--- src/rtl/chunked_subtractor.sv ---
// Iterative N-bit subtractor: diff = a - b - bin, computed W bits per clock, LSB chunk first.
// Results are published only on the final chunk; intermediate work stays internal.
module chunked_subtractor #(
    parameter int N = 16,
    parameter int W = 4
) (
    input  logic         clk,
    input  logic         rst_n,
    input  logic         start,
    input  logic [N-1:0] a,
    input  logic [N-1:0] b,
    input  logic         bin,
    output logic         busy,
    output logic         done,
    output logic [N-1:0] diff,
    output logic         bout,
    output logic         ovf
);
    localparam int C  = N / W;
    localparam int IW = (C > 1) ? $clog2(C) : 1;

    typedef enum logic {IDLE, RUN} state_t;

    state_t         state_reg, state_next;
    logic [IW-1:0]  idx_reg, idx_next;
    logic           borrow_reg, borrow_next;
    logic [N-1:0]   a_reg, a_next;
    logic [N-1:0]   b_reg, b_next;
    logic [N-1:0]   work_reg, work_next;
    logic [N-1:0]   diff_reg, diff_next;
    logic           bout_reg, bout_next;
    logic           ovf_reg, ovf_next;
    logic           done_reg, done_next;

    logic [W-1:0]   a_chunk [C];
    logic [W-1:0]   b_chunk [C];
    logic [W:0]     chunk_sum;
    logic [W-1:0]   chunk_res;
    logic           chunk_carry;
    logic [N-1:0]   merged;

    // Subtraction as a + ~b + carry-in, where carry-in is the inverted borrow.
    assign chunk_sum   = {1'b0, a_chunk[idx_reg]} + {1'b0, ~b_chunk[idx_reg]}
                       + {{W{1'b0}}, ~borrow_reg};
    assign chunk_res   = chunk_sum[W-1:0];
    assign chunk_carry = chunk_sum[W];

    generate
        for (genvar gi = 0; gi < C; gi++) begin : g_chunk
            assign a_chunk[gi] = a_reg[gi*W +: W];
            assign b_chunk[gi] = b_reg[gi*W +: W];
            // Work word with the chunk being processed this cycle already inserted.
            assign merged[gi*W +: W] = (int'(idx_reg) == gi) ? chunk_res : work_reg[gi*W +: W];
        end
    endgenerate

    always_comb begin
        state_next  = state_reg;
        idx_next    = idx_reg;
        borrow_next = borrow_reg;
        a_next      = a_reg;
        b_next      = b_reg;
        work_next   = work_reg;
        diff_next   = diff_reg;
        bout_next   = bout_reg;
        ovf_next    = ovf_reg;
        done_next   = 1'b0;
        case (state_reg)
            IDLE: begin
                if (start) begin
                    a_next      = a;
                    b_next      = b;
                    borrow_next = bin;
                    idx_next    = '0;
                    state_next  = RUN;
                end
            end
            RUN: begin
                work_next   = merged;
                borrow_next = ~chunk_carry;
                idx_next    = idx_reg + IW'(1);
                if (idx_reg == IW'(C - 1)) begin
                    diff_next  = merged;
                    bout_next  = ~chunk_carry;
                    ovf_next   = (a_reg[N-1] != b_reg[N-1]) && (merged[N-1] != a_reg[N-1]);
                    done_next  = 1'b1;
                    idx_next   = '0;
                    state_next = IDLE;
                end
            end
            default: state_next = IDLE;
        endcase
    end

    always_ff @(posedge clk or negedge rst_n) begin
        if (!rst_n) begin
            state_reg  <= IDLE;
            idx_reg    <= '0;
            borrow_reg <= 1'b0;
            a_reg      <= '0;
            b_reg      <= '0;
            work_reg   <= '0;
            diff_reg   <= '0;
            bout_reg   <= 1'b0;
            ovf_reg    <= 1'b0;
            done_reg   <= 1'b0;
        end else begin
            state_reg  <= state_next;
            idx_reg    <= idx_next;
            borrow_reg <= borrow_next;
            a_reg      <= a_next;
            b_reg      <= b_next;
            work_reg   <= work_next;
            diff_reg   <= diff_next;
            bout_reg   <= bout_next;
            ovf_reg    <= ovf_next;
            done_reg   <= done_next;
        end
    end

    assign busy = (state_reg == RUN);
    assign done = done_reg;
    assign diff = diff_reg;
    assign bout = bout_reg;
    assign ovf  = ovf_reg;
endmodule

--- config.mk ---
export PLATFORM = asap7
export DESIGN_NAME = chunked_subtractor
export DESIGN_NICKNAME = d
export VERILOG_FILES = /design/src/rtl/chunked_subtractor.sv
export SDC_FILE = /design/constraint.sdc
export NUM_CORES = 1
export LEC_CHECK = 0
export ABC_AREA = 1
export BUFFER_PORTS_ARGS = -buffer_cell BUFx4_ASAP7_75t_R
export CORE_MARGIN = 1
export CORE_UTILIZATION = 35
export CORNER = BC
export CTS_CLUSTER_DIAMETER = 50
export DETAILED_ROUTE_END_ITERATION = 7
export PLACE_DENSITY_LB_ADDON = 0.15
export SYNTH_ARGS = -nofsm -noshare
export SYNTH_HDL_FRONTEND = slang
export SYNTH_SLANG_ARGS = --single-unit
export TNS_END_PERCENT = 100
--- constraint.sdc ---
# times in ps, capacitances in fF
create_clock -name clk -period 770 [get_ports clk]
set_clock_uncertainty 20 [all_clocks]
set_input_delay 115.5 -clock clk [delete_from_list [all_inputs] [get_ports clk]]
set_output_delay 115.5 -clock clk [all_outputs]
set_load 2 [all_outputs]
# Word level (Yosys, flattened, before mapping)
# Cells that the tools add are included.
[op_classes]
n_reduce_logical = 4
mux = 20
eq_ne = 7
bitwise_logic = 5
order_cmp = 1
add_sub_neg = 3
[op_table]
columns = ["op", "n"]
rows = [
  ["two-way mux 4 bit", 8],
  ["binary-select mux 4 bit (select 2 bit)", 2],
  ["equality test 2 bit, second input constant", 3],
  ["adder 4 x 4 -> 5 bit", 1],
  ["adder 5 x 1 -> 5 bit", 1],
  ["two-way mux 1 bit", 5],
  ["two-way mux 2 bit", 2],
  ["inverter 4 bit", 1],
  ["case mux 1 bit (2 select lines)", 2],
  ["case mux 2 bit (2 select lines)", 1],
  ["AND reduction 2 bit", 2],
  [">= comparator 3 bit, second input constant", 1],
  ["inverter 1 bit", 3],
  ["inverter 2 -> 3 bit", 1],
  ["adder 2 x 1 -> 2 bit, second input constant", 1],
  ["equality test 2 x 1 -> 1 bit, second input constant", 1],
  ["zero test 2 bit", 1],
  ["!= test 1 bit", 2],
  ["!= test 2 bit, second input constant", 1],
  ["logical AND 1 bit", 1],
]
[word_totals]
output_inout_bits = 20
elab_cells = 50
register_bits = 71

# Logic depth before layout (Yosys ltp)
# Gate-level depths: netlist (run 1).
[depth]
depth_word = 10
depth_mapped = 15

# Worst setup path before layout (run 1)
# Ideal clock, no wire load.
[synth_path]
path_type = "reg2reg"
startpoint = "register idx_reg[0]"
endpoint = "register work_reg[10]"
period_less_slack_ps = 321.1
t_arrival_ps = 285.9
path_stages_with_launch = 16
setup_slack_ps = 448.9
setup_time_ps = 15.1
required_time_ps = 734.9
n_path_buf = 1
path_cell_list = "DFFASRHQNx1 BUFx12f INVx5 NOR2x2 INVx1 OA22x2 OA21x2 OA21x2 FAx1 INVx1 FAx1 INVx1 XOR2x1 NOR2x1 AO21x1 AOI21x1"
[synth_via]
elab_chain_cells = 8
word_cells_on_any_way = 12
classes_between = "add/sub: 2; eq/ne: 1; mux: 7; bitwise: 2"
[synth_rtl]
columns = ["element", "line", "text"]
rows = [
  ["start: declaration", "25", "logic [IW-1:0] idx_reg, idx_next;"],
  ["start signal: assignment", "109", "idx_reg <= idx_next;"],
  ["inverter 2 -> 3 bit (implied by the code)", "43", "assign chunk_sum = {1'b0, a_chunk[idx_reg]} + {1'b0, ~b_chunk[idx_reg]}"],
  ["binary-select mux 4 bit (select 2 bit)", "43", ""],
  ["two-way mux 4 bit (implied by the code) (2 in a row)", "43", ""],
  ["inverter 4 bit", "43", ""],
  ["adder 4 x 4 -> 5 bit", "43", ""],
  ["adder 5 x 1 -> 5 bit", "44", "+ {{W{1'b0}}, ~borrow_reg};"],
  ["two-way mux 4 bit *", "53", "assign merged[gi*W +: W] = (int'(idx_reg) == gi) ? chunk_res : work_reg[gi*W +: W];"],
  ["end signal: assignment", "113", "work_reg <= work_next;"],
  ["end: declaration", "29", "logic [N-1:0] work_reg, work_next;"],
]
# Every way passes the cells marked *; elsewhere a longest branch is shown, timed or not. The select of a mux whose other input is x is not followed.
# A chain may end at the register's enable or synchronous reset.

# Worst setup path in the final report (run 1)
[layout_path]
startpoint = "register state_reg, in the netlist busy"
endpoint = "output port busy"
[layout_rtl]
columns = ["element", "line", "text"]
rows = [
  ["start: declaration", "24", "state_t state_reg, state_next;"],
  ["start signal: assignment", "108", "state_reg <= state_next;"],
  ["end: declaration", "13", "output logic busy,"],
]
# No word-level cell between the ends.

==> impl_metrics.env, run 1 <==
export IMPL_grt_setup_unrepaired="false"
export IMPL_crit_cells=2
export IMPL_ys_ff_latch=68
export IMPL_dr_first_iter_drc_count=48
export IMPL_clk_path_buf_depth=2
export IMPL_wl_per_cell_um=1.721
export IMPL_r2r_cells=12
export IMPL_root_buffer="BUFx4"
export IMPL_setup_viol=0
export IMPL_synthTopCellsByCount="DFFASRHQNx1, NOR2x1, AO21x1"
export IMPL_ios=56
export IMPL_yosys_area_top_type="DFFASRHQNx1"
export IMPL_tns_ps=0
export IMPL_cp_num_buf_inv=2
export IMPL_clk_latency_ps=47
export IMPL_tightest_slew_ps=175.0
export IMPL_die_width_um=14.28
export IMPL_drc=0
export IMPL_cap_violations=0
export IMPL_fmax_mhz=2354
export IMPL_regArea_um2=25.78
export IMPL_seq_area_frac_synth_pct=48.87
export IMPL_async_flop_share_pct=100.0
export IMPL_layout_nets=520
export IMPL_status="completed"
export IMPL_cts_hold_repair_buffers=0
export IMPL_cts_buffers=9
export IMPL_syn_to_final_growth_pct=21.70
export IMPL_yosysUniqueCellTypes=33
export IMPL_port_buffers=55
export IMPL_postSynthAreaPerCell_um2=0.1441
export IMPL_end_kind="output pin"
export IMPL_first_pass_iters=2
export IMPL_cp_slowest_stage_delay_ps=98
export IMPL_crit_slowest_cell="INVx1"
export IMPL_core_area_um2=148.3
export IMPL_cts_sinks=68
export IMPL_holdWs_ps=28.16
export IMPL_dpl_hpwl_um=710.4
export IMPL_synth_top_area_share_pct=48.87
export IMPL_syn_inst=366
export IMPL_die_area_um2=203.8
export IMPL_cts_setup_buffers=0
export IMPL_layout_drive_gt1_share_pct=21.97
export IMPL_via_per_inst=5.842
export IMPL_gp_congestion=0.5514
export IMPL_cts_resized_gates=0
export IMPL_multi_input_area_um2=22.53
export IMPL_grt_max_degree=69
export IMPL_ir_drop_v=0.002982
export IMPL_start_util_pct=35.57
export IMPL_grt_pass1_vias=3394
export IMPL_crit_required_ps=635
export IMPL_hp_class="flip-flop to flip-flop"
export IMPL_h_tree_depth=3
export IMPL_critPathKind="flip-flop to output pin"
export IMPL_path_cells="INVx1 -> BUFx4"
export IMPL_ant_nets=0
export IMPL_fill_cells=780
export IMPL_hold_violations=0
export IMPL_netlist_area_um2=52.75
export IMPL_reg2reg_slack_ps=366
export IMPL_synth_most_common_cell="DFFASRHQNx1"
export IMPL_ys_flop_type="DFFASRHQNx1"
export IMPL_power_density_nw_per_um2=14560
export IMPL_clkTransAtPathRegs_ps=17
export IMPL_critical_path_top_delay_family="buffers and inverters"
export IMPL_final_util_pct=43.29
export IMPL_arrival_ps=289
export IMPL_die_h_um=14.28
export IMPL_fin_crit_sh_pct=55.17
export IMPL_final_max_slew_viol_count=0
export IMPL_start_kind="flip-flop"
export IMPL_grt_use_total_pct=6.395
export IMPL_yosysWarnings=1
export IMPL_vias=3371
export IMPL_relSlewSlack_pct=45.31
export IMPL_p_leak_nw=30.11
export IMPL_netlist_top_cells_area="DFFASRHQNx1, NOR2x1, AO21x1"
export IMPL_fin_crit_ps=424.8
export IMPL_grt_pass1_wl_um=1667
export IMPL_cts_tree="built"
export IMPL_diodes=0
export IMPL_power_w=0.0009349
export IMPL_totalWireLength_um=993
export IMPL_grt_overflow_total=0
export IMPL_num_rows=45
export IMPL_cp_max_fo=24
export IMPL_hold_path_cell_count=3
kinds of logic (layout without fill, tap and decap cells):
kind of cell    after synthesis  after routing  synth area share [%]
fa+ha+maj                     2              2                0.7739
xor+xnor                      4              4                 1.327
simple gates                117            117                 20.51
flops                        68             68                 48.87
other cells                   1             68               0.08292
compound gates              105            105                 20.09
buf+inv                      69            123                 8.347
per-stage QoR:
stage	instance area [um^2]	setup WS [ps]	cells
6_report	64.20	345.2	577
5_1_grt	64.20	327.5	577
4_1_cts	64.20	340.7	577
3_5_place_dp	62.01	367.2	561
3_3_place_gp	62.01	373.7	561
2_1_floorplan	55.68	448.9	433
per-layer routing:
metal	vias to the layer above	track usage (%)	routed length, um
M7	-	0	0
M6	0	0	0
M5	0	2.850	42
M4	40	2.352	67
M3	143	11.75	463
M2	1876	14.60	419
M1	1312	-	-
tightest hold or removal path, cell delays in order (launching register included):
cell	delay, ps
DFFASRHQNx1	39
INVx1	8
NOR2x1	8
AOI21x1	6
layout by cell type, fill, tap and decap left out, types with 2 or more instances in the layout:
cell type / instances
INVx1: 48
OA21x2: 11
XOR2x1: 3
OAI21x1: 10
AND3x1: 13
NOR2x1: 67
INVx4: 2
BUFx12: 4
NAND2x1: 17
DFFASRHQNx1: 68
OR2x2: 4
AND2x2: 9
TIEHIx1: 68
AO21x1: 60
BUFx4: 64
NOR2x2: 3
AOI21x1: 16
FAx1: 2
AOI22x1: 4
worst paths after layout:
| check | startpoint | to |
|---|---|---|
| worst min register to register | diff[3]$_DFFE_PN0P_ | diff[3]$_DFFE_PN0P_ |
| worst min-delay path | diff[3]$_DFFE_PN0P_ | diff[3]$_DFFE_PN0P_ |
| max in group asynchronous | rst_n | a_reg[1]$_DFFE_PN0P_ |
| worst max register to register | idx_reg[0]$_DFFE_PN0P_ | work_reg[5]$_DFFE_PN0P_ |
| min in group asynchronous | rst_n | diff[0]$_DFFE_PN0P_ |
| worst max-delay path | busy$_DFF_PN0_ | busy |
power by group:
part	internal (W)	total [W]	switching, W
combinational	0.000239	0.000531	0.000291
sequential	0.000227	0.000285	0.0000583
clock	0.0000708	0.000119	0.0000484
total	0.000537	0.000935	0.000398
cell type report:
cell class                      count  area share, %
Clock buffer                       15          3.270
Clock inverter                      1         0.1363
Inverter                           52          3.884
Multi-Input combinational cell    228          35.09
Sequential cell                    68          40.15
Tap cell                           90          4.088
Tie cell                           68          4.633
Timing Repair Buffer               55          8.744
(Power assumes the default switching activity.)
==> run 2, diff against run 1 <==
==> constraint.sdc (replaced) <==
# times in ps, capacitances in fF
create_clock -name clk -period 398 [get_ports clk]
set_clock_uncertainty 20 [all_clocks]
set_input_delay 59.7 -clock clk [delete_from_list [all_inputs] [get_ports clk]]
set_output_delay 59.7 -clock clk [all_outputs]
set_load 2 [all_outputs]
==> impl_metrics.env, run 2 (synthesized netlist as in run 1, its figures left out) <==
export IMPL_grt_pass1_vias=3342
export IMPL_power_density_nw_per_um2=27570
export IMPL_use_m2_pct=14.15
export IMPL_status="completed"
export IMPL_gp_congestion=0.5462
export IMPL_placed_area_um2=62.36
export IMPL_clk_latency_ps=47
export IMPL_placed_cells=565
export IMPL_layout_common_cells="DFFASRHQNx1, TIEHIx1, NOR2x1"
export IMPL_h_tree_depth=3
export IMPL_cts_sinks=68
export IMPL_arrival_ps=374
export IMPL_via_per_inst=5.895
export IMPL_die_area_um2=203.8
export IMPL_cp_max_fo=10
export IMPL_tns_ps=0
export IMPL_port_buffers=55
export IMPL_diodes=0
export IMPL_tightest_slew_ps=150.8
export IMPL_num_rows=45
export IMPL_fin_crit_ps=361.9
export IMPL_die_width_um=14.28
export IMPL_first_pass_iters=3
export IMPL_totalWireLength_um=999
export IMPL_cap_violations=0
export IMPL_ir_drop_v=0.004880
export IMPL_grt_max_degree=69
export IMPL_grt_overflow_total=0
export IMPL_clkTransAtPathRegs_ps=15
export IMPL_clk_path_buf_depth=2
export IMPL_hp_class="input pin to asynchronous set/reset pin"
export IMPL_start_kind="flip-flop"
export IMPL_use_m3_pct=11.90
export IMPL_layout_nets=524
export IMPL_fmax_mhz=2763
export IMPL_grt_setup_unrepaired="false"
export IMPL_cts_resized_gates=0
export IMPL_root_buffer="BUFx4"
export IMPL_drc=0
export IMPL_die_h_um=14.28
export IMPL_regArea_um2=25.78
export IMPL_cts_setup_buffers=0
export IMPL_relSlewSlack_pct=52.87
export IMPL_cts_buffers=9
export IMPL_stdcell_count=580
export IMPL_dpl_hpwl_um=725.4
export IMPL_start_util_pct=35.57
export IMPL_layout_drive_gt1_share_pct=22.45
export IMPL_setup_viol=0
export IMPL_critPathKind="flip-flop to flip-flop"
export IMPL_grt_pass1_wl_um=1654
export IMPL_wl_per_cell_um=1.722
export IMPL_final_area_um2=63.98
export IMPL_ios=56
export IMPL_cts_tree="built"
export IMPL_cts_hold_repair_buffers=0
export IMPL_p_leak_nw=29.81
export IMPL_crit_required_ps=410
export IMPL_fill_cells=796
export IMPL_final_max_slew_viol_count=0
export IMPL_syn_to_final_growth_pct=21.28
export IMPL_fin_crit_sh_pct=90.92
export IMPL_power_w=0.001764
export IMPL_multi_input_area_um2=22.53
export IMPL_grt_use_total_pct=6.371
export IMPL_core_area_um2=148.3
export IMPL_end_kind="flip-flop"
export IMPL_globalRoutem4Util_pct=2.390
export IMPL_final_util_pct=43.15
export IMPL_vias=3419
export IMPL_ant_nets=0
export IMPL_hold_violations=0
export IMPL_top_usage_layer="M2"
export IMPL_dr_first_iter_drc_count=93
-- run 2: changes by cell type in the layout (fill, tap and decap cells not counted) --
cell    previous run  this run
BUFx3              0         4
BUFx2              1         3
INVx4              2         1
INVx3              0         1
BUFx12             4         1
-- run 2: per-stage QoR --
stage,hold slack [ps],setup WS (ps)
2_1_floorplan,22.80,76.93
3_3_place_gp,27.99,42.99
3_5_place_dp,27.73,38.82
4_1_cts,7.564,35.27
5_1_grt,5.224,22.61
6_report,6.997,36.12
-- run 2: final timing paths --
| path | startpoint | to | slack, ps | depth (start not counted) |
|---|---|---|---|---|
| worst max-delay path | idx_reg[0]$_DFFE_PN0P_ | diff[10]$_DFFE_PN0P_ | 36 | 14 |
| worst min-delay path | rst_n | diff[0]$_DFFE_PN0P_ | 7 | 1 |
| worst max register to register | idx_reg[0]$_DFFE_PN0P_ | diff[10]$_DFFE_PN0P_ | 36 | 14 |
| worst min register to register | ovf$_DFFE_PN0P_ | ovf$_DFFE_PN0P_ | 28 | 2 |
| max in group asynchronous | rst_n | a_reg[4]$_DFFE_PN0P_ | 310 | 1 |
| min in group clk | b[7] | b_reg[7]$_DFFE_PN0P_ | 9 | 2 |
-- run 2: critical path: stages, from the launching register on --
cell	delay, ps
DFFASRHQNx1	69
INVx5	23
NOR2x2	24
INVx1	26
OA22x2	21
OA21x2	15
OA21x2	17
FAx1	13
INVx1	17
FAx1	16
INVx1	16
XOR2x1	26
NOR2x1	10
AO21x1	22
AOI21x1	10
-- run 2: routing by layer --
layer	vias to the layer above	wire (um)
M2	1949	424
M4	40	62
M6	0	0
M3	110	468
M1	1320	-
M5	0	44
M7	-	0
-- run 2: power breakdown --
part,internal [W],switching [W]
registers,0.000439,0.000100
clock network,0.0000927,0.0000884
logic,0.000462,0.000581
-- run 2: cell type report --
cell class / count / area share [%]
flip-flops and latches: 68 / 40.29
clock inverters: 1 / 0.1139
inverters: 52 / 3.897
clock buffers: 14 / 2.416
repair buffers: 59 / 9.321
tie cells: 68 / 4.649
multi-input cells: 228 / 35.21
well taps: 90 / 4.102
==> run 3, diff against run 2 <==
--- a/config.mk
+++ b/config.mk
@@ -12,7 +12,7 @@
 export CORNER = BC
 export CTS_CLUSTER_DIAMETER = 50
 export DETAILED_ROUTE_END_ITERATION = 7
-export PLACE_DENSITY_LB_ADDON = 0.15
+export PLACE_DENSITY = 0.59
 export SYNTH_ARGS = -nofsm -noshare
 export SYNTH_HDL_FRONTEND = slang
 export SYNTH_SLANG_ARGS = --single-unit
==> impl_metrics.env, run 3 (synthesized netlist as in run 1, its figures left out) <==
export IMPL_clk_latency_ps=48
export IMPL_die_width_um=14.28
export IMPL_h_tree_depth=3
export IMPL_grt_setup_unrepaired="false"
export IMPL_fill_cells=773
export IMPL_status="completed"
export IMPL_crit_top_cell="INVx1"
export IMPL_startpoint="idx_reg[1]$_DFFE_PN0P_"
export IMPL_via_per_inst=5.796
export IMPL_holdWs_ps=8.255
export IMPL_syn_to_final_growth_pct=22.03
export IMPL_top_layer_used="M5"
export IMPL_fin_crit_sh_pct=87.81
export IMPL_power_density_nw_per_um2=27750
export IMPL_cp_slowest_stage_delay_ps=75
export IMPL_first_pass_iters=4
export IMPL_crit_slowest_cell="DFFASRHQNx1"
export IMPL_placed_cells=566
export IMPL_final_max_slew_viol_count=0
export IMPL_hold_violations=0
export IMPL_crit_cells=11
export IMPL_layout_common_cells="DFFASRHQNx1, TIEHIx1, NOR2x1"
export IMPL_drc=0
export IMPL_cts_tree="built"
export IMPL_layout_drive_gt1_share_pct=22.76
export IMPL_dpl_hpwl_um=706
export IMPL_ios=56
export IMPL_drt_m2_wl_um=429
export IMPL_hp_class="input pin to flip-flop"
export IMPL_root_buffer="BUFx4"
export IMPL_cts_sinks=68
export IMPL_p_leak_nw=30.17
export IMPL_critical_path_top_delay_family="compound AO/OA/AOI/OAI gates"
export IMPL_clk_path_buf_depth=2
export IMPL_core_area_um2=148.3
export IMPL_fmax_mhz=2861
export IMPL_clkTransAtPathRegs_ps=18
export IMPL_num_rows=45
export IMPL_tightest_slew_ps=146.3
export IMPL_setup_viol=0
export IMPL_cts_setup_buffers=0
export IMPL_stdcell_count=582
export IMPL_wl_m4_um=70
export IMPL_port_buffers=55
export IMPL_fin_crit_ps=349.5
export IMPL_cts_hold_repair_buffers=0
export IMPL_grt_pass1_wl_um=1598
export IMPL_r2r_start="idx_reg[1]$_DFFE_PN0P_"
export IMPL_path_cells="NOR2x2 -> INVx1 -> OA22x2 -> OA21x2 -> OA21x2 -> FAx1 -> INVx1 -> FAx1 -> INVx1 -> AO21x1 -> AO21x1"
export IMPL_diodes=0
export IMPL_gp_congestion=0.5389
export IMPL_reg2reg_to="work_reg[1]$_DFFE_PN0P_"
export IMPL_grt_pass1_vias=3248
export IMPL_end_kind="flip-flop"
export IMPL_ant_nets=0
export IMPL_cp_endpoint="work_reg[1]$_DFFE_PN0P_"
export IMPL_cts_resized_gates=0
export IMPL_cp_num_buf_inv=3
export IMPL_grt_overflow_total=0
export IMPL_start_kind="flip-flop"
export IMPL_relSlewSlack_pct=54.28
export IMPL_die_area_um2=203.8
export IMPL_wl_per_cell_um=1.677
export IMPL_grt_max_degree=69
export IMPL_cp_max_fo=8
export IMPL_totalWireLength_um=976
export IMPL_grt_use_total_pct=6.172
export IMPL_cap_violations=0
export IMPL_critPathKind="flip-flop to flip-flop"
export IMPL_crit_required_ps=411
export IMPL_reg2reg_slack_ps=49
export IMPL_layout_nets=525
export IMPL_ir_drop_v=0.004983
export IMPL_cts_buffers=9
export IMPL_tns_ps=0
export IMPL_arrival_ps=362
export IMPL_start_util_pct=35.57
export IMPL_r2r_cells=11
export IMPL_dr_first_iter_drc_count=119
export IMPL_wl_m3_um=442
export IMPL_vias=3373
export IMPL_die_h_um=14.28
[run 3: changes by cell type in the layout (fill, tap and decap cells not counted)]
cell and change:
BUFx2 -2, BUFx8 +2, INVx4 +2, BUFx3 +1, INVx3 -1
[run 3: area by class of cell]
| class | instances | area, um^2 | area share, % |
|---|---|---|---|
| Timing Repair Buffer | 60 | 6.051 | 9.400 |
| Sequential cell | 68 | 25.78 | 40.05 |
| Clock buffer | 14 | 1.750 | 2.718 |
| Clock inverter | 2 | 0.1750 | 0.2718 |
| Tie cell | 68 | 2.974 | 4.621 |
| Multi-Input combinational cell | 228 | 22.53 | 34.99 |
| Inverter | 52 | 2.493 | 3.873 |
| Tap cell | 90 | 2.624 | 4.077 |
[run 3: power breakdown]
| part | internal, W | switching (W) | total (W) |
|---|---|---|---|
| sequential | 0.000439 | 0.000101 | 0.000540 |
| clock | 0.000110 | 0.0000929 | 0.000203 |
| combinational | 0.000465 | 0.000578 | 0.00104 |
| total | 0.00101 | 0.000772 | 0.00179 |
[run 3: per-layer routing]
layer,vias to the layer above,global-route usage (%)
M7,-,0
M6,0,0
M5,0,2.252
M4,35,2.467
M3,143,11.23
M2,1872,14.49
M1,1323,-
[run 3: worst min path at each step]
stage	from	end	slack [ps]	cells after the start
4_1_cts	b[2]	b_reg[2]$_DFFE_PN0P_	7	2
3_5_place_dp	a_reg[4]$_DFFE_PN0P_	a_reg[4]$_DFFE_PN0P_	27	2
2_1_floorplan	rst_n	a_reg[0]$_DFFE_PN0P_	23	0
5_1_grt	b[3]	b_reg[3]$_DFFE_PN0P_	5	2
6_report	b[9]	b_reg[9]$_DFFE_PN0P_	8	2
3_3_place_gp	diff[3]$_DFFE_PN0P_	diff[3]$_DFFE_PN0P_	28	3
[run 3: through the flow]
stage | cell area, um^2 | utilization, % | worst slack, ps | total power (W)
after detailed placement | 62.45 | 42.11 | 53.01 | 0.001597
after CTS | 64.37 | 43.41 | 49.13 | 0.001800
after global placement | 62.45 | 42.11 | 57.63 | 0.001589
after global routing | 64.37 | 43.41 | 34.47 | 0.001859
final | 64.37 | 43.41 | 48.51 | 0.001786
after floorplan | 55.68 | - | 76.93 | 0.001457
[run 3: worst reg2reg max path: cells and delay by family (launching register included)]
kind | cells | stage delay [ps]
compound gates | 5 | 84
fa+ha+maj | 2 | 64
buf+inv | 3 | 59
flops | 1 | 75
simple gates | 1 | 35
